[src/rtl/farm_sensor_if.sv]
// Farm-road vehicle loop conditioner and farmSensor request generator for the TLC.
// Synchronises and debounces the loop, latches a service request until the farm road goes GREEN.
module farm_sensor_if #(
    parameter int unsigned DEB_CYC   = 4,
    parameter int unsigned STUCK_CYC = 240,
    parameter int unsigned CNT_W     = 8
) (
    input  logic             clk,
    input  logic             rst_n,
    input  logic             loop_raw,
    input  logic [1:0]       f_s,
    output logic             farmSensor,
    output logic             stuck_fault,
    output logic [CNT_W-1:0] veh_count,
    output logic [2:0]       state
);

    typedef enum logic [2:0] {
        ST_IDLE    = 3'd0,
        ST_REQUEST = 3'd1,
        ST_SERVED  = 3'd2,
        ST_FAULT   = 3'd3
    } state_e;

    localparam logic [1:0] LAMP_YELLOW = 2'b01;
    localparam logic [1:0] LAMP_GREEN  = 2'b10;
    localparam logic [5:0] DEB_LAST    = 6'(DEB_CYC - 1);
    localparam logic [9:0] HI_MAX      = 10'(STUCK_CYC);

    logic             s1_q, s2_q;
    logic             deb_q, deb_d;
    logic             deb_dly_q;
    logic [5:0]       stab_cnt_q, stab_cnt_d;
    logic [9:0]       hi_cnt_q, hi_cnt_d;
    logic [CNT_W-1:0] veh_count_q, veh_count_d;
    state_e           state_q, state_d;
    logic             farm_sensor_q, farm_sensor_d;
    logic             stuck_fault_q, stuck_fault_d;
    logic             lamp_green, lamp_red, loop_stuck;

    // Two-flop synchroniser for the asynchronous loop input.
    always_ff @(posedge clk or negedge rst_n) begin
        if (!rst_n) begin
            s1_q <= 1'b0;
            s2_q <= 1'b0;
        end else begin
            s1_q <= loop_raw;
            s2_q <= s1_q;
        end
    end

    // Debounce: deb flips only after DEB_CYC consecutive disagreeing samples.
    always_comb begin
        stab_cnt_d = '0;
        deb_d      = deb_q;
        if (s2_q != deb_q) begin
            if (stab_cnt_q == DEB_LAST) begin
                deb_d      = ~deb_q;
                stab_cnt_d = '0;
            end else begin
                stab_cnt_d = stab_cnt_q + 6'd1;
            end
        end
    end

    always_comb begin
        hi_cnt_d = '0;
        if (deb_q) begin
            hi_cnt_d = (hi_cnt_q == HI_MAX) ? HI_MAX : hi_cnt_q + 10'd1;
        end
    end

    // A vehicle is counted one edge after its debounced arrival.
    always_comb begin
        veh_count_d = veh_count_q;
        if (deb_q && !deb_dly_q) begin
            veh_count_d = veh_count_q + {{(CNT_W-1){1'b0}}, 1'b1};
        end
    end

    always_ff @(posedge clk or negedge rst_n) begin
        if (!rst_n) begin
            deb_q       <= 1'b0;
            deb_dly_q   <= 1'b0;
            stab_cnt_q  <= '0;
            hi_cnt_q    <= '0;
            veh_count_q <= '0;
        end else begin
            deb_q       <= deb_d;
            deb_dly_q   <= deb_q;
            stab_cnt_q  <= stab_cnt_d;
            hi_cnt_q    <= hi_cnt_d;
            veh_count_q <= veh_count_d;
        end
    end

    assign lamp_green = (f_s == LAMP_GREEN);
    assign lamp_red   = (f_s != LAMP_GREEN) && (f_s != LAMP_YELLOW);
    assign loop_stuck = (hi_cnt_q == HI_MAX);

    always_ff @(posedge clk or negedge rst_n) begin
        if (!rst_n) begin
            state_q <= ST_IDLE;
        end else begin
            state_q <= state_d;
        end
    end

    // A stuck loop outranks every other transition.
    always_comb begin
        state_d = state_q;
        case (state_q)
            ST_IDLE: begin
                if (loop_stuck)  state_d = ST_FAULT;
                else if (deb_q)  state_d = ST_REQUEST;
            end
            ST_REQUEST: begin
                if (loop_stuck)      state_d = ST_FAULT;
                else if (lamp_green) state_d = ST_SERVED;
            end
            ST_SERVED: begin
                if (loop_stuck)            state_d = ST_FAULT;
                else if (lamp_red && deb_q) state_d = ST_REQUEST;
                else if (lamp_red)          state_d = ST_IDLE;
            end
            ST_FAULT: begin
                if (!deb_q) state_d = ST_IDLE;
            end
            default: state_d = ST_IDLE;
        endcase
    end

    always_comb begin
        farm_sensor_d = (state_d == ST_REQUEST);
        stuck_fault_d = (state_d == ST_FAULT);
    end

    // Outputs come straight from flops so the TLC sees glitch-free levels.
    always_ff @(posedge clk or negedge rst_n) begin
        if (!rst_n) begin
            farm_sensor_q <= 1'b0;
            stuck_fault_q <= 1'b0;
        end else begin
            farm_sensor_q <= farm_sensor_d;
            stuck_fault_q <= stuck_fault_d;
        end
    end

    assign farmSensor  = farm_sensor_q;
    assign stuck_fault = stuck_fault_q;
    assign veh_count   = veh_count_q;
    assign state       = state_q;

endmodule

[config.mk]
export PLATFORM = ihp-sg13g2
export DESIGN_NAME = farm_sensor_if
export DESIGN_NICKNAME = d
export VERILOG_FILES = /design/src/rtl/farm_sensor_if.sv
export SDC_FILE = /design/constraint.sdc
export NUM_CORES = 1
export LEC_CHECK = 0
export ABC_AREA = 1
export BUFFER_PORTS_ARGS = -buffer_cell sg13g2_buf_2
export CAP_MARGIN = 20
export CELL_PAD_IN_SITES_DETAIL_PLACEMENT = 1
export CELL_PAD_IN_SITES_GLOBAL_PLACEMENT = 1
export CORE_MARGIN = 20
export CORE_UTILIZATION = 49
export CTS_CLUSTER_SIZE = 4
export DETAILED_ROUTE_END_ITERATION = 7
export PLACE_DENSITY = 0.95
export SLEW_MARGIN = 20
export SYNTH_ARGS = -nofsm -noshare
export SYNTH_HDL_FRONTEND = slang
export SYNTH_SLANG_ARGS = --single-unit
[constraint.sdc]
create_clock -name clk -period 2.1 [get_ports clk]
set_input_delay 0 -clock clk [delete_from_list [all_inputs] [get_ports clk]]
set_output_delay 0 -clock clk [all_outputs]
set_load 0.02 [all_outputs]
[ihp-sg13g2_excerpts/config.mk]
# Excerpt of ihp-sg13g2/config.mk
# The design's config.mk overrides what is set with ?=.
export DONT_USE_CELLS += \
sg13g2_lgcp_1 \
sg13g2_sighold \
sg13g2_slgcp_1 \
sg13g2_dfrbp_2
export MIN_ROUTING_LAYER    ?= Metal2
export MAX_ROUTING_LAYER    ?= Metal5
[ihp-sg13g2_excerpts/tech.lef]
# Excerpt of ihp-sg13g2/lef/sg13g2_tech.lef
LAYER Metal1
  TYPE ROUTING ;
  DIRECTION HORIZONTAL ;
  PITCH 0.42 ;
  WIDTH 0.16 ;
END Metal1
LAYER Metal2
  TYPE ROUTING ;
  DIRECTION VERTICAL ;
  PITCH 0.48 ;
  WIDTH 0.20 ;
END Metal2
LAYER Metal3
  TYPE ROUTING ;
  DIRECTION HORIZONTAL ;
  PITCH 0.42 ;
  WIDTH 0.20 ;
END Metal3
LAYER Metal4
  TYPE ROUTING ;
  DIRECTION VERTICAL ;
  PITCH 0.48 ;
  WIDTH 0.20 ;
END Metal4
LAYER Metal5
  TYPE ROUTING ;
  DIRECTION HORIZONTAL ;
  PITCH 0.42 ;
  WIDTH 0.20 ;
END Metal5
# Excerpt of ihp-sg13g2/lef/sg13g2_stdcell.lef
SITE CoreSite
  CLASS CORE ;
  SIZE 0.48 BY 3.78 ;
END CoreSite
[ihp-sg13g2_excerpts/setRC.tcl]
# Excerpt of ihp-sg13g2/setRC.tcl
# Resistance in kohm and capacitance in pF, per um of wire. Final timing uses extracted values instead.
set_layer_rc -layer Metal2 -resistance 2.53519E-03 -capacitance 1.69121E-04
set_layer_rc -layer Metal3 -resistance 1.54329E-03 -capacitance 1.82832E-04
set_layer_rc -layer Metal4 -resistance 6.31424E-04 -capacitance 1.66454E-04
set_layer_rc -layer Metal5 -resistance 6.84051E-04 -capacitance 8.57431E-05
set_wire_rc -signal -resistance 2.07259E-03 -capacitance 1.73072E-04
set_wire_rc -clock -resistance 2.48603E-03 -capacitance 1.44812E-04
[ihp-sg13g2_excerpts/cells.lib]
/* Excerpt of the cell library that the flow read, with its values unchanged. Cells: for some kinds
   of gate, the type with the most instances after synthesis of the first run. It also covers part
   of the worst setup path after synthesis of the first run. Some of that path's arcs have their
   delay table, in full. The other tables are samples, cut to their first index points. Other cells,
   attributes and tables are omitted. */
/* ihp-sg13g2/lib/sg13g2_stdcell_typ_1p20V_25C.lib */
library (sg13g2_stdcell_typ_1p20V_25C) {
  delay_model : table_lookup;
  capacitive_load_unit (1,pf);
  leakage_power_unit : "1pW";
  time_unit : "1ns";
  voltage_unit : "1V";
  nom_temperature : 25;
  nom_voltage : 1.2;
  operating_conditions (sg13g2_stdcell_typ_1p20V_25C) {
    process : 1;
    temperature : 25;
    voltage : 1.2;
  }
  lu_table_template (TIMING_DELAY_7x7ds1) {
    variable_1 : input_net_transition;
    variable_2 : total_output_net_capacitance;
  }
  power_lut_template (passive_POWER_7x1ds1) {
    variable_1 : input_transition_time;
  }
  cell (sg13g2_dfrbpq_1) {
    area : 48.9888;
    cell_leakage_power : 510.516;
    pin (Q) {
      direction : "output";
      function : "IQ";
    }
    pin (CLK) {
      direction : "input";
      capacitance : 0.00276968;
      internal_power () {
        rise_power (passive_POWER_7x1ds1) {
          index_1 ("0.0186, 0.0966, 0.174");
          values ( \
            "0.0110468, 0.0106605, 0.0106869" \
          );
        }
      }
    }
    pin (D) {
      direction : "input";
      capacitance : 0.00141962;
    }
    pin (RESET_B) {
      direction : "input";
      capacitance : 0.00508666;
    }
    ff (IQ,IQN) {
      clear : "RESET_B'";
      clocked_on : "CLK";
      next_state : "D";
    }
  }
  cell (sg13g2_inv_1) {
    area : 5.4432;
    cell_leakage_power : 63.0032;
    pin (Y) {
      direction : "output";
      function : "!(A)";
    }
    pin (A) {
      direction : "input";
      capacitance : 0.00286745;
    }
  }
  cell (sg13g2_nand3_1) {
    area : 9.072;
    pin (Y) {
      direction : "output";
      function : "!(A*B*C)";
      timing () {
        related_pin : "A";
        timing_sense : negative_unate;
        timing_type : combinational;
        cell_fall (TIMING_DELAY_7x7ds1) {
          index_1 ("0.0186, 0.0966, 0.174, 0.3294, 0.6408, 1.263, 2.5074");
          index_2 ("0.001, 0.0234, 0.039, 0.0648, 0.108, 0.18, 0.3");
          values ( \
            "0.0439296, 0.180243, 0.273306, 0.426913, 0.684112, 1.11264, 1.82685", \
            "0.0694206, 0.217081, 0.310674, 0.464647, 0.722055, 1.15111, 1.86538", \
            "0.0856332, 0.252329, 0.347774, 0.502035, 0.759518, 1.18809, 1.90242", \
            "0.108146, 0.311207, 0.416124, 0.575859, 0.834069, 1.2623, 1.97746", \
            "0.140848, 0.401689, 0.527262, 0.708536, 0.98259, 1.41476, 2.12781", \
            "0.187646, 0.531913, 0.692326, 0.915855, 1.23504, 1.70455, 2.43509", \
            "0.254861, 0.712685, 0.926169, 1.21319, 1.61689, 2.17871, 2.99382" \
          );
        }
      }
    }
    pin (A) {
      direction : "input";
      capacitance : 0.00287977;
    }
    pin (B) {
      direction : "input";
      capacitance : 0.00300949;
    }
    pin (C) {
      direction : "input";
      capacitance : 0.00297917;
    }
  }
  cell (sg13g2_nor2b_2) {
    area : 12.7008;
    pin (Y) {
      direction : "output";
      function : "!(A+!B_N)";
      timing () {
        related_pin : "A";
        timing_sense : negative_unate;
        timing_type : combinational;
        cell_rise (TIMING_DELAY_7x7ds1) {
          index_1 ("0.0186, 0.0966, 0.174, 0.3294, 0.6408, 1.263, 2.5074");
          index_2 ("0.001, 0.0468, 0.078, 0.1296, 0.216, 0.36, 0.6");
          values ( \
            "0.0307219, 0.166918, 0.257092, 0.405377, 0.653767, 1.06762, 1.75655", \
            "0.0513053, 0.202243, 0.292557, 0.441398, 0.690123, 1.10406, 1.79484", \
            "0.0617032, 0.235822, 0.327424, 0.476224, 0.724669, 1.13937, 1.82792", \
            "0.0761514, 0.293664, 0.394833, 0.548381, 0.797729, 1.21153, 1.90119", \
            "0.0947806, 0.380969, 0.505954, 0.681406, 0.944173, 1.36145, 2.05083", \
            "0.118572, 0.500238, 0.662401, 0.883606, 1.19224, 1.64553, 2.34493", \
            "0.148311, 0.654464, 0.874507, 1.16672, 1.56439, 2.11179, 2.89584" \
          );
        }
      }
    }
    pin (A) {
      direction : "input";
      capacitance : 0.00567165;
    }
    pin (B_N) {
      direction : "input";
      capacitance : 0.00268047;
    }
  }
  cell (sg13g2_nor3_1) {
    area : 9.072;
    cell_leakage_power : 95.0841;
    pin (Y) {
      direction : "output";
      function : "!(A+B+C)";
    }
    pin (A) {
      direction : "input";
      capacitance : 0.00301098;
    }
    pin (B) {
      direction : "input";
      capacitance : 0.00302226;
    }
    pin (C) {
      direction : "input";
      capacitance : 0.00289876;
    }
  }
}
==> Word-level counts from Yosys, hierarchy flattened <==
Cells that the tools add are included.
{ "word_totals": {"wordCells": 44, "inputBits": 5, "reg_bits": 33, "output_inout_bits": 13} }
{ "classes": {"add_sub_neg": 3, "mux": 13, "n_bitwise": 1, "n_eq_ne": 11, "n_reduce_logical": 6} }
{ "ops": {"columns": ["operator", "count"], "rows": [
  ["$mux 3", 8],
  ["$mux 10", 2],
  ["$mux 6", 2],
  ["$pmux 3 s4", 1],
  ["$add 10x1->10 const B", 1],
  ["$eq 10x8->1 const B", 1],
  ["$eq 3x2->1 const B", 3],
  ["$add 8x1->8 const B", 1],
  ["$add 6x1->6 const B", 1],
  ["$eq 3x1->1 const B", 2],
  ["$eq 6x2->1 const B", 1],
  ["$logic_and 1x1->1", 3],
  ["$logic_not 3->1", 1],
  ["$eq 2x2->1 const B", 1],
  ["$ne 2x1->1 const B", 1],
  ["$ne 2x2->1 const B", 1],
  ["$reduce_and 2->1", 1],
  ["$logic_not 1->1", 1],
  ["$ne 1x1->1", 1],
  ["$not 1->1", 1]
]} }

==> Logic depth before layout (Yosys ltp) <==
Gate-level depths: netlist of the first run.
{ "depth": {"word_depth": 7, "mapped_depth": 8, "mapped_depth_nobuf": 8} }

==> Worst setup path after synthesis of the first run <==
OpenSTA, ideal clock, no wires.
{ "synth_timing": {"kind": "reg-to-reg", "start": "reg deb_q", "end": "reg veh_count_q[6], in the netlist veh_count[6]", "setup_slack_ps": 1094, "arrival_time_ps": 880, "synth_period_minus_slack_ps": 1006, "path_stages_with_launch": 8, "required_ps": 1975, "n_path_buf": 0, "setup_ps": 125, "path_cell_list": "dfrbpq_1 inv_4 nor2_2 nand2_2 nor3_2 nand3_1 nor2b_2 xor2_1"} }
{ "synth_via": {"elab_chain_cells": 1} }
{ "synth_rtl": {"columns": ["item", "line_no", "source"], "rows": [
  ["start, declared", "31", "logic deb_q, deb_d;"],
  ["start signal, assigned", "83", "deb_q <= 1'b0;"],
  ["start signal, assigned", "89", "deb_q <= deb_d;"],
  ["$logic_and 1x1->1", "76", "if (deb_q && !deb_dly_q) begin"],
  ["end signal, assigned", "93", "veh_count_q <= veh_count_d;"],
  ["end, declared", "35", "logic [CNT_W-1:0] veh_count_q, veh_count_d;"]
]} }
Every way passes these cells.
A chain may end at the register's enable or synchronous reset.

==> Worst setup path after layout of the first run <==
Same ends and word-level chain as after synthesis.

==> Cells and area after synthesis of the first run, for the excerpt's cell types <==
{ "synth_cell_usage": {"columns": ["lib_cell", "count", "total_area_um2"], "rows": [
  ["dfrbpq_1", 32, 1567.6],
  ["inv_1", 19, 103.4],
  ["nor3_1", 16, 145.2],
  ["nand3_1", 9, 81.6],
  ["nor2b_2", 1, 12.7],
  ["types not in the excerpt (16)", 69, 629.6],
  ["total", 146, 2540.1]
]} }

==> Slew, load and delay along the worst setup path after synthesis of the first run <==
OpenSTA, ideal clock, no wires.
{ "synth_launch": {"kind": "reg-to-reg", "launch_clk_at_ns": 0.0000} }
{ "synth_arcs": {"columns": ["lib_cell", "pins", "edge_in_out", "in_slew_ns", "output_load_pF", "cell_delay_ns"], "rows": [
  ["dfrbpq_1", "CLK -> Q", "rise -> rise", 0.0000, 0.0336, 0.2408],
  ["inv_4", "A -> Y", "rise -> fall", 0.1440, 0.0077, 0.0442],
  ["nor2_2", "B -> Y", "fall -> rise", 0.0314, 0.0140, 0.0753],
  ["nand2_2", "A -> Y", "rise -> fall", 0.0767, 0.0136, 0.0753],
  ["nor3_2", "C -> Y", "fall -> rise", 0.0657, 0.0140, 0.1202],
  ["nand3_1", "A -> Y", "rise -> fall", 0.1281, 0.0128, 0.1580],
  ["nor2b_2", "A -> Y", "fall -> rise", 0.1407, 0.0052, 0.0723],
  ["xor2_1", "B -> X", "rise -> rise", 0.0605, 0.0014, 0.0941]
]} }
{ "synth_capture": {"arrival_time_ns": 0.8802, "required_ns": 1.9745, "setup_slack_ns": 1.0943} }

==> metrics.md, run 1 <==
| Metric | Value |
|---|---|
| Initial Utilization | `0.522` |
| Slew Viols, Final | `0` |
| Core footprint | `0.00487 mm2` |
| Least-Margin Pin Slew | `224 ps` |
| Drt pass-1 iters | `4` |
| Num ports | `18` |
| Largest net degree at the start of global routing | `9` |
| Cell with the most instances after synthesis | `dfrbpq_1` |
| Max Freq | `847 MHz` |
| Metal2 usage | `0.137` |
| Worst setup path class | `reg2reg` |
| Worst hold slack | `114 ps` |
| Final Hold Fails | `0` |
| CTS tree | `done` |
| Post-synthesis sequential area ratio | `0.617` |
| Placed instance area | `0.00271 mm2` |
| Final ANT Viol Nets | `0` |
| Routed WL | `4090 um` |
| Die width | `112 um` |
| Crit-path max cell delay | `280 ps` |
| Slew margin rel. | `0.911` |
| Ys Warns | `1` |
| Clock Pin Slew Worst Setup and Hold Paths | `40 ps` |
| CP Capture Type | `register` |
| CP Launch Type | `register` |
| Clock root buffer | `buf_4` |
| Hold Path Class | `in2reg` |
| CP Data Arrival Time | `1260 ps` |
| CTS H-tree depth | `3` |
| Die area | `0.0125 mm2` |
| Count of final setup violators | `0` |
| Routed vias/inst | `5.99` |
| Crit Path Max Fanout | `7` |
| Syn Area/Cell | `17.4 um2` |
| Layout filler cell count | `331` |
| Cell variety after synth | `21` |
| Routed len/inst | `23.3 um` |
| Critical path's slowest cell | `dfrbpq_1` |
| FF+latch count, synth | `32` |
| Synth area leaders | `dfrbpq_1 62%, nor3_1 5.7%, nand2_1 4.6%` |
| Cell Count, Final, Fillers Out | `176` |
| Post-CTS Setup Inserts | `0` |
| First-pass GRT wire length | `6890 um` |
| Leakage | `118 nW` |
| Largest family of logic cells by synthesized area | `simple AND/OR/NAND/NOR gates` |
| Clock Skew | `3.38 ps` |
| Worst hold path stage count | `4` |
| Die Y | `112 um` |
| Yosys top cell area share | `0.617` |
| Area grow syn2layout | `13.0%` |
| Crit-path cells | `inv_4 -> nor2_2 -> nand2_2 -> nor3_2 -> nand3_1 -> nor2b_2 -> xor2_1` |
| Crit path depth | `7` |
| Port Buffer Count | `16` |
| Simple-Gate Fraction of Synth Area | `0.251` |
| RSZ-0062 raised after global routing | `false` |
| Max_cap viols | `0` |
| Reg2Reg Setup Slack | `920 ps` |
| # rows | `18` |
| CTS max path bufs | `2` |
| Worst skew pair latency | `210 ps` |
| Synth Cell Area | `0.00254 mm2` |
| Tap cells | `0` |
| Worst vdd ir | `0.00430 V` |
| Synth area leader | `dfrbpq_1` |
| Total negative setup slack | `0 ps` |
| N_diodes | `0` |
| Max-fanout violation count | `0` |
| Status | `completed` |
| Gr usage total | `0.0518` |
| Clk sink count | `32` |
| Final Cycle Share | `0.562` |
| Proportion of layout cells with a drive suffix above 1 | `0.182` |
| Total power divided by cell area | `594 mW/mm2` |
| Finished Cell Area | `0.00287 mm2` |
| Vias in the first global route | `1105` |
| Initial antenna violation count | `0` |
| Vias | `1054` |
| Min Tclk post-route | `1180 ps` |
| Complex-gate fraction of the synthesized area | `0.0328` |
| Placed Instances | `165` |
| Syn_nets | `151` |
| RD Place Congestion | `0.503` |
| GRT overflow | `0` |
| Critical path buffers and inverters | `1` |
| CP top delay family | `simple AND/OR/NAND/NOR gates` |
| Mux share of post-synthesis cell area | `0` |
| DRC viols | `0` |
| Iteration-0 DRC Markers | `54` |
| Metal4 usage | `0` |
| Data required time at the worst endpoint | `2180 ps` |
| Metal3 usage | `0.0779` |
| DP HPWL | `3210 um` |
| Synth Flop Type | `dfrbpq_1` |
| FF-to-FF path depth | `7` |
| Final nets | `183` |
| Mapped Cells | `146` |
| Total CTS buffers | `9` |
| Top cells by count, synth | `32 x dfrbpq_1, 19 x inv_1, 16 x nand2_1, 16 x nor3_1, 15 x nor2_1` |
| Total chip power | `1.71 mW` |
| GR peak layer | `Metal2` |
| XOR/XNOR Fraction of Synth Area | `0.0457` |
flip-flops by register name, indices dropped and copies added, names as in the netlist:
| signal | count |
|---|---|
| veh_count | 8 |
| hi_cnt_q | 10 |
| stab_cnt_q | 6 |
| farmSensor | 1 |
| stuck_fault | 1 |
| s2_q | 1 |
| s1_q | 1 |
| deb_dly_q | 1 |
| deb_q | 1 |
| state | 2 |
report_power, final:
part	internal, mW	switching [mW]
combinational	0.130	0.194
clock	0.156	0.127
sequential	1.01	0.0834
per-layer routing:
layer,vias up,routed length (um)
Metal5,-,0
Metal1,554,-
Metal2,492,2350
Metal3,8,1710
Metal4,0,35
path summary, 6_finish.rpt:
path                                    from                        to
max reg2reg                deb_q$_DFFE_PN0P_  veh_count[6]$_DFFE_PN0P_
min                                   f_s[1]      farmSensor$_DFF_PN0_
max                        deb_q$_DFFE_PN0P_  veh_count[6]$_DFFE_PN0P_
min in group asynchronous              rst_n   stab_cnt_q[4]$_DFF_PN0_
min reg2reg                   s1_q$_DFF_PN0_            s2_q$_DFF_PN0_
max in group asynchronous              rst_n       deb_dly_q$_DFF_PN0_
layout by cell type (no fill, tap or decap):
master         Yosys  routed
a21oi_1            4       4
a22oi_1            1       1
and2_1             1       1
buf_1              2       5
buf_2              0      16
buf_4              0       9
dfrbpq_1          32      32
dlygate4sd3_1      0       2
inv_1             19      19
inv_4              1       1
nand2_1           16      16
nand2_2            2       2
nand3_1            9       9
nand4_1            2       2
nor2_1            15      15
nor2_2             2       2
nor2b_1            9       9
nor2b_2            1       1
nor3_1            16      16
nor3_2             1       1
o21ai_1            4       4
tielo              1       1
xnor2_1            4       4
xor2_1             4       4
timing repair:
action | in CTS | in global routing
hold endpoints to repair | 1 | 4
hold buffers | 1 | 1
gates resized for setup | 0 | 0
metrics by stage:
| step | setup WS [ps] | util |
|---|---|---|
| after detailed placement | 927 | 0.556 |
| after floorplan | 1090 | - |
| after global routing | 844 | 0.590 |
| after CTS | 918 | 0.587 |
| after global placement | 1030 | 0.556 |
| final | 919 | 0.590 |
kinds of logic after synthesis:
| kind of cell | after synthesis |
|---|---|
| flip-flops | 32 |
| AND/OR/NAND/NOR | 74 |
| buffers and inverters | 22 |
| XOR/XNOR | 8 |
| AO/OA/AOI/OAI | 9 |
| other | 1 |
worst reg2reg max path, stage delays in order (launching register included):
cell	delay, ps
dfrbpq_1	280
inv_4	60
nor2_2	100
nand2_2	90
nor3_2	140
nand3_1	190
nor2b_2	80
xor2_1	110
layout make-up:
type	count	area, um2	share of cell area
Sequential cell	32	1570	0.546
Inverter	20	114	0.0398
Multi-Input combinational cell	91	836	0.291
Timing Repair Buffer	23	214	0.0746
Tie cell	1	7.26	0.00253
Clock buffer	9	131	0.0455
Power figures use the tool's default switching activity.
==> inputs of run 2 (changes only) <==
--- a/config.mk
+++ b/config.mk
@@ -5,16 +5,16 @@
 export SDC_FILE = /design/constraint.sdc
 export NUM_CORES = 1
 export LEC_CHECK = 0
-export ABC_AREA = 1
+export ABC_AREA = 0
 export BUFFER_PORTS_ARGS = -buffer_cell sg13g2_buf_2
 export CAP_MARGIN = 20
 export CELL_PAD_IN_SITES_DETAIL_PLACEMENT = 1
 export CELL_PAD_IN_SITES_GLOBAL_PLACEMENT = 1
 export CORE_MARGIN = 20
-export CORE_UTILIZATION = 49
+export CORE_UTILIZATION = 46
 export CTS_CLUSTER_SIZE = 4
 export DETAILED_ROUTE_END_ITERATION = 7
-export PLACE_DENSITY = 0.95
+export PLACE_DENSITY = 0.89
 export SLEW_MARGIN = 20
 export SYNTH_ARGS = -nofsm -noshare
 export SYNTH_HDL_FRONTEND = slang
==> constraint.sdc (replaced) <==
create_clock -name clk -period 1.24 [get_ports clk]
set_input_delay 0 -clock clk [delete_from_list [all_inputs] [get_ports clk]]
set_output_delay 0 -clock clk [all_outputs]
set_load 0.02 [all_outputs]
==> metrics.md, run 2 <==
| Metric | Value |
|---|---|
| Core footprint | `0.00500 mm2 (+2.7%)` |
| Clk sink count | `32 (unchanged)` |
| CP Data Arrival Time | `1130 ps (-130 ps)` |
| Crit-path max cell delay | `250 ps (-30 ps)` |
| CP Capture Type | `register` |
| Area grow syn2layout | `13.5%` |
| Max Freq | `965 MHz (+14%)` |
| Post-CTS sizing | `0 (unchanged)` |
| Vias in the first global route | `1012 (-8.4%)` |
| Critical path's slowest cell | `dfrbpq_1` |
| Final Cycle Share | `0.836 (+0.274)` |
| Post-CTS Setup Inserts | `0 (unchanged)` |
| Commonest cells after routing, fill and taps aside | `32 x dfrbpq_1, 19 x nor2_1, 16 x buf_2, 12 x xor2_1, 10 x xnor2_1` |
| Die area | `0.0129 mm2 (+3.1%)` |
| Synth Flop Type | `dfrbpq_1` |
| Synth area leaders | `dfrbpq_1 63%, xor2_1 7.0%, xnor2_1 5.8%` |
| RSZ-0062 raised after global routing | `false` |
| Max FFs per register | `10 (unchanged)` |
| CTS tree | `done` |
| CTS H-tree depth | `3 (unchanged)` |
| Crit Path Max Fanout | `7 (unchanged)` |
| CP Launch Type | `register` |
| First-pass GRT wire length | `6240 um (-9.4%)` |
| Cell variety after synth | `25 (+19%)` |
| Post-synthesis sequential area ratio | `0.627 (+0.00939)` |
| Critical path buffers and inverters | `0 (-1)` |
| Status | `completed` |
| N_diodes | `0 (unchanged)` |
| Hold Path Class | `in2reg` |
| Initial antenna violation count | `0 (unchanged)` |
| CP top delay family | `simple AND/OR/NAND/NOR gates` |
| Num ports | `18 (unchanged)` |
| Largest net degree at the start of global routing | `9 (unchanged)` |
| Slew margin rel. | `0.885 (-0.0256)` |
| Final Hold Fails | `0 (unchanged)` |
| Mapped Cells | `121 (-17%)` |
| Ys Warns | `1 (unchanged)` |
| Least-Margin Pin Slew | `288 ps (+64.1 ps)` |
| Top cells by count, synth | `32 x dfrbpq_1, 19 x nor2_1, 12 x xor2_1` |
| Final nets | `159 (-13%)` |
| Drt pass-1 iters | `3 (-1)` |
| Proportion of layout cells with a drive suffix above 1 | `0.184 (+0.00239)` |
| Syn Area/Cell | `20.7 um2 (+19%)` |
| Die Y | `114 um (+1.6%)` |
| Largest Register | `hi_cnt_q` |
| Worst skew pair latency | `210 ps (about the same)` |
| Clock root buffer | `buf_4` |
| FF+latch count, synth | `32 (unchanged)` |
| Data required time at the worst endpoint | `1340 ps (-840 ps)` |
| Initial Utilization | `0.501 (-0.0213)` |
| Clock Pin Slew Worst Setup and Hold Paths | `40 ps (about the same)` |
| Synth area leader | `dfrbpq_1` |
| Routed len/inst | `25.6 um (+9.9%)` |
| Max_cap viols | `0 (unchanged)` |
| Synth Cell Area | `0.00250 mm2 (-1.5%)` |
| Routed WL | `3890 um (-5.1%)` |
| Most common cell after layout, fill and taps aside | `dfrbpq_1` |
| Vias | `904 (-14%)` |
| Total negative setup slack | `0 ps (unchanged)` |
| DRC viols | `0 (unchanged)` |
| Crit-path cells | `nand3b_1 -> nor3_1 -> nand2_1 -> xnor2_1` |
| CTS max path bufs | `2 (unchanged)` |
| Yosys top cell area share | `0.627 (+0.00939)` |
| Worst setup path class | `reg2reg` |
| Min Tclk post-route | `1040 ps (-144 ps)` |
| Die width | `114 um (+1.6%)` |
| Max-fanout violation count | `0 (unchanged)` |
| Clock Skew | `5.07 ps (+1.69 ps)` |
| # rows | `18 (unchanged)` |
| Total CTS buffers | `9 (unchanged)` |
| RD Place Congestion | `0.482 (-4.2%)` |
| Slew Viols, Final | `0 (unchanged)` |
| Total chip power | `2.87 mW (+68%)` |
| GRT overflow | `0 (unchanged)` |
| Placed Instances | `141 (-15%)` |
| Worst vdd ir | `0.00986 V (+130%)` |
| Final ANT Viol Nets | `0 (unchanged)` |
| Total power divided by cell area | `1010 mW/mm2 (+70%)` |
| Syn_nets | `126 (-17%)` |
| Cell with the most instances after synthesis | `dfrbpq_1` |
| Count of final setup violators | `0 (unchanged)` |
| Routed vias/inst | `5.95 (-0.69%)` |
| DP HPWL | `3000 um (-6.5%)` |
| Iteration-0 DRC Markers | `75 (+39%)` |
| Gr usage total | `0.0466 (-0.00522)` |
| Cell Count, Final, Fillers Out | `152 (-14%)` |
| Leakage | `134 nW (+14%)` |
| Port Buffer Count | `16 (unchanged)` |
| Tap cells | `0 (unchanged)` |
run 2: cell count changes after synthesis, sizes merged, moves of 5 or more:
cell / change
xor2: +8
xnor2: +6
nor2b: -8
nand2: -11
nor3: -11
inv: -16
nand3: -5
run 2: worst register-to-register path: cells and delay by family (launching register included):
kind / cells / stage delay, ps
xor gates and xnor gates: 1 / 100
DFF: 1 / 250
and+or+nand+nor: 3 / 580
run 2: report_power, final:
group / internal (mW) / switching (mW)
Clock: 0.264 / 0.218
Combinational: 0.230 / 0.296
Sequential: 1.71 / 0.145
run 2: path summary, 6_finish.rpt:
path                                    from                  endpoint  slack, ps  cells after the start
max in group asynchronous              rst_n  veh_count[6]$_DFFE_PN0P_        470                      4
min in group asynchronous              rst_n   stab_cnt_q[1]$_DFF_PN0_        340                      2
min reg2reg                   s1_q$_DFF_PN0_            s2_q$_DFF_PN0_        200                      0
max                        deb_q$_DFFE_PN0P_  veh_count[7]$_DFFE_PN0P_        200                      4
min                                   f_s[1]      farmSensor$_DFF_PN0_        130                      5
max reg2reg                deb_q$_DFFE_PN0P_  veh_count[7]$_DFFE_PN0P_        200                      4
run 2: logic make-up (layout without fill, tap and decap cells):
family / count (synthesis) / count (layout) / share of synthesized area
other: 1 / 1 / 0.00290
DFF: 32 / 32 / 0.627
and+or+nand+nor: 54 / 54 / 0.199
AOI/OAI and AO/OA: 4 / 4 / 0.0145
xor gates and xnor gates: 22 / 22 / 0.128
muxes: 2 / 2 / 0.0152
buffers and inverters: 6 / 37 / 0.0145
run 2: metrics by stage:
step	hold slack (ps)	utilization	instance area [um2]	setup WS, ps
floorplan	32.2	-	2500	325
global placement	92.0	0.536	2680	268
detailed placement	91.6	0.536	2680	197
CTS	118	0.568	2840	187
global route	143	0.568	2840	87.4
finish	126	0.568	2840	203
run 2: routing by layer:
metal   wire length, um  track usage  vias up
Metal5                0            0        -
Metal4               33            0        0
Metal3             1640       0.0744        6
Metal2             2210        0.117      410
Metal1                -            -      488
run 2: layout make-up:
type / count / area, um2
Clock buffer: 9 / 131
Fill cell: 313 / 2160
Inverter: 4 / 21.8
Multi-Input combinational cell: 82 / 891
Sequential cell: 32 / 1570
Tie cell: 1 / 7.26
Timing Repair Buffer: 24 / 221
run 2: what timing repair did:
item / 4_1_cts / 5_1_grt
endpoints found under the setup margin: 0 / 0
endpoints found under the hold margin: 3 / 0
hold buffers: 2 / 0
==> inputs of run 3 (changes only) <==
==> constraint.sdc (replaced) <==
create_clock -name clk -period 1 [get_ports clk]
set_input_delay 0 -clock clk [delete_from_list [all_inputs] [get_ports clk]]
set_output_delay 0 -clock clk [all_outputs]
set_load 0.02 [all_outputs]
==> metrics.md, run 3 (synthesis gave the netlist of run 2 again) <==
| Metric | Value |
|---|---|
| DRC viols | `0 (unchanged)` |
| Clock Skew | `3.27 ps (-1.80 ps)` |
| RD Place Congestion | `0.486 (+0.83%)` |
| Total CTS buffers | `9 (unchanged)` |
| Iteration-0 DRC Markers | `39 (-48%)` |
| Num ports | `18 (unchanged)` |
| # rows | `18 (unchanged)` |
| Max Freq | `1030 MHz (+6.8%)` |
| Leakage | `133 nW (-0.55%)` |
| CP Capture Type | `register` |
| Total power divided by cell area | `1250 mW/mm2 (+24%)` |
| Net Switching | `0.823 mW (+25%)` |
| Worst setup path class | `reg2reg` |
| Final Hold Fails | `0 (unchanged)` |
| Commonest cells after routing, fill and taps aside | `31 x dfrbpq_1, 19 x nor2_1, 16 x buf_2, 12 x xor2_1, 10 x xnor2_1` |
| Max-fanout violation count | `0 (unchanged)` |
| Core footprint | `0.00500 mm2 (unchanged)` |
| Max_cap viols | `0 (unchanged)` |
| CP Data Arrival Time | `1050 ps (-80 ps)` |
| Port Buffer Count | `16 (unchanged)` |
| Worst skew pair latency | `220 ps (about the same)` |
| Finished Cell Area | `0.00286 mm2 (+0.89%)` |
| Placed Instances | `143 (+1.4%)` |
| Routed WL | `3810 um (-1.9%)` |
| Clock root buffer | `buf_4` |
| N_diodes | `0 (unchanged)` |
| Drt pass-1 iters | `4 (+1)` |
| Max FFs per register | `10 (unchanged)` |
| Vias | `905 (+0.11%)` |
| CTS max path bufs | `2 (unchanged)` |
| Combinational share of power | `0.193 (+0.009)` |
| Final Cycle Share | `0.971 (+0.135)` |
| Count of final setup violators | `0 (unchanged)` |
| Die Y | `114 um (unchanged)` |
| Crit-path max cell delay | `200 ps (-50 ps)` |
| Most common cell after layout, fill and taps aside | `dfrbpq_1` |
| Largest Register | `hi_cnt_q` |
| Final ANT Viol Nets | `0 (unchanged)` |
| CP Launch Type | `register` |
| Gr usage total | `0.0468 (+0.000163)` |
| Seq pwr share | `0.639 (-0.009)` |
| Data required time at the worst endpoint | `1080 ps (-260 ps)` |
| Crit Path Max Fanout | `3 (-4)` |
| Largest net degree at the start of global routing | `9 (unchanged)` |
| Slew Viols, Final | `0 (unchanged)` |
| Least-Margin Pin Slew | `241 ps (-47.1 ps)` |
| Clk sink count | `32 (unchanged)` |
| Clock power share | `0.168 (about the same)` |
| Cell internal pwr | `2.75 mW (+25%)` |
| Tap cells | `0 (unchanged)` |
| Slew margin rel. | `0.904 (+0.0188)` |
| Initial Utilization | `0.501 (unchanged)` |
| First-pass GRT wire length | `6140 um (-1.6%)` |
| Cell Count, Final, Fillers Out | `154 (+1.3%)` |
| Min Tclk post-route | `971 ps (-66.0 ps)` |
| GRT overflow | `0 (unchanged)` |
| Vias in the first global route | `994 (-1.8%)` |
| Hold Path Class | `in2reg` |
| Die width | `114 um (unchanged)` |
| CTS H-tree depth | `3 (unchanged)` |
| Status | `completed` |
| CTS tree | `done` |
| Placed instance area | `0.00269 mm2 (+0.54%)` |
| Proportion of layout cells with a drive suffix above 1 | `0.201 (+0.0171)` |
| Initial antenna violation count | `0 (unchanged)` |
| Total chip power | `3.57 mW (+25%)` |
| Routed vias/inst | `5.88 (-1.2%)` |
| Clock Pin Slew Worst Setup and Hold Paths | `40 ps (about the same)` |
| Worst vdd ir | `0.00491 V (-50%)` |
| Area grow syn2layout | `14.5%` |
| Routed len/inst | `24.8 um (-3.1%)` |
| Crit-path cells | `nand3b_1 -> nor3_2 -> and3_1 -> xor2_1` |
| DP HPWL | `2700 um (-9.8%)` |
| Die area | `0.0129 mm2 (unchanged)` |
| Switching share of power | `0.230 (+0.000450)` |
| Final nets | `161 (+1.3%)` |
| Critical path's slowest cell | `dfrbpq_1` |
run 3: cell types whose count changed in the layout (fill, tap and decap cells not counted), sizes merged:
cell,before,now
buf,31,33
run 3: final cells by class:
type                       count  area (um2)
timing repair buffer          26         236
sequential                    32        1570
inverter                       4        21.8
clock buffer                   9         131
tie                            1        7.26
multi-input combinational     82         900
fill                         311        2130
run 3: critical path, delay by kind of cell, from the launching register on:
kind | cells | cell delay [ps]
xor gates and xnor gates | 1 | 130
DFF | 1 | 200
and+or+nand+nor | 3 | 510
run 3: worst paths after layout:
kind	from	end	slack (ps)	cells past startpoint
worst max-delay path	veh_count[0]$_DFFE_PN0P_	veh_count[5]$_DFFE_PN0P_	30	4
worst max register to register	veh_count[0]$_DFFE_PN0P_	veh_count[5]$_DFFE_PN0P_	30	4
max in group asynchronous	rst_n	hi_cnt_q[3]$_DFF_PN0_	340	3
min in group asynchronous	rst_n	stab_cnt_q[1]$_DFF_PN0_	360	2
worst min-delay path	f_s[0]	state[1]$_DFF_PN0_	130	5
worst min register to register	s1_q$_DFF_PN0_	s2_q$_DFF_PN0_	200	0
run 3: routing by layer:
layer	track usage	wire [um]
Metal2	0.119	2160
Metal3	0.0738	1620
Metal4	0	30
Metal5	0	0
run 3: stage by stage:
| stage | utilization | hold WS, ps | worst slack, ps | setup TNS, ps |
|---|---|---|---|---|
| CTS | 0.571 | 120 | 50.7 | 0 |
| global route | 0.573 | 134 | -53.9 | -53.9 |
| finish | 0.573 | 125 | 29.2 | 0 |
| floorplan | - | 32.2 | 84.9 | 0 |
| detailed placement | 0.538 | 91.6 | 66.2 | 0 |
| global placement | 0.538 | 92.6 | 110 | 0 |
run 3: power by group through the flow:
stage / Sequential [mW] / Combinational [mW] / Clock [mW]
final: 2.28 / 0.690 / 0.601
after floorplan: 2.37 / 0.331 / 0
after global routing: 2.32 / 0.769 / 0.686
after CTS: 2.28 / 0.706 / 0.623
after detailed placement: 2.30 / 0.684 / 0
after global placement: 2.28 / 0.661 / 0
run 3: what timing repair did:
item,CTS,global route
hold buffers,2,0
resized for setup,0,3
setup buffers,0,0
endpoints found under the hold margin,3,0
setup endpoints to repair,0,4
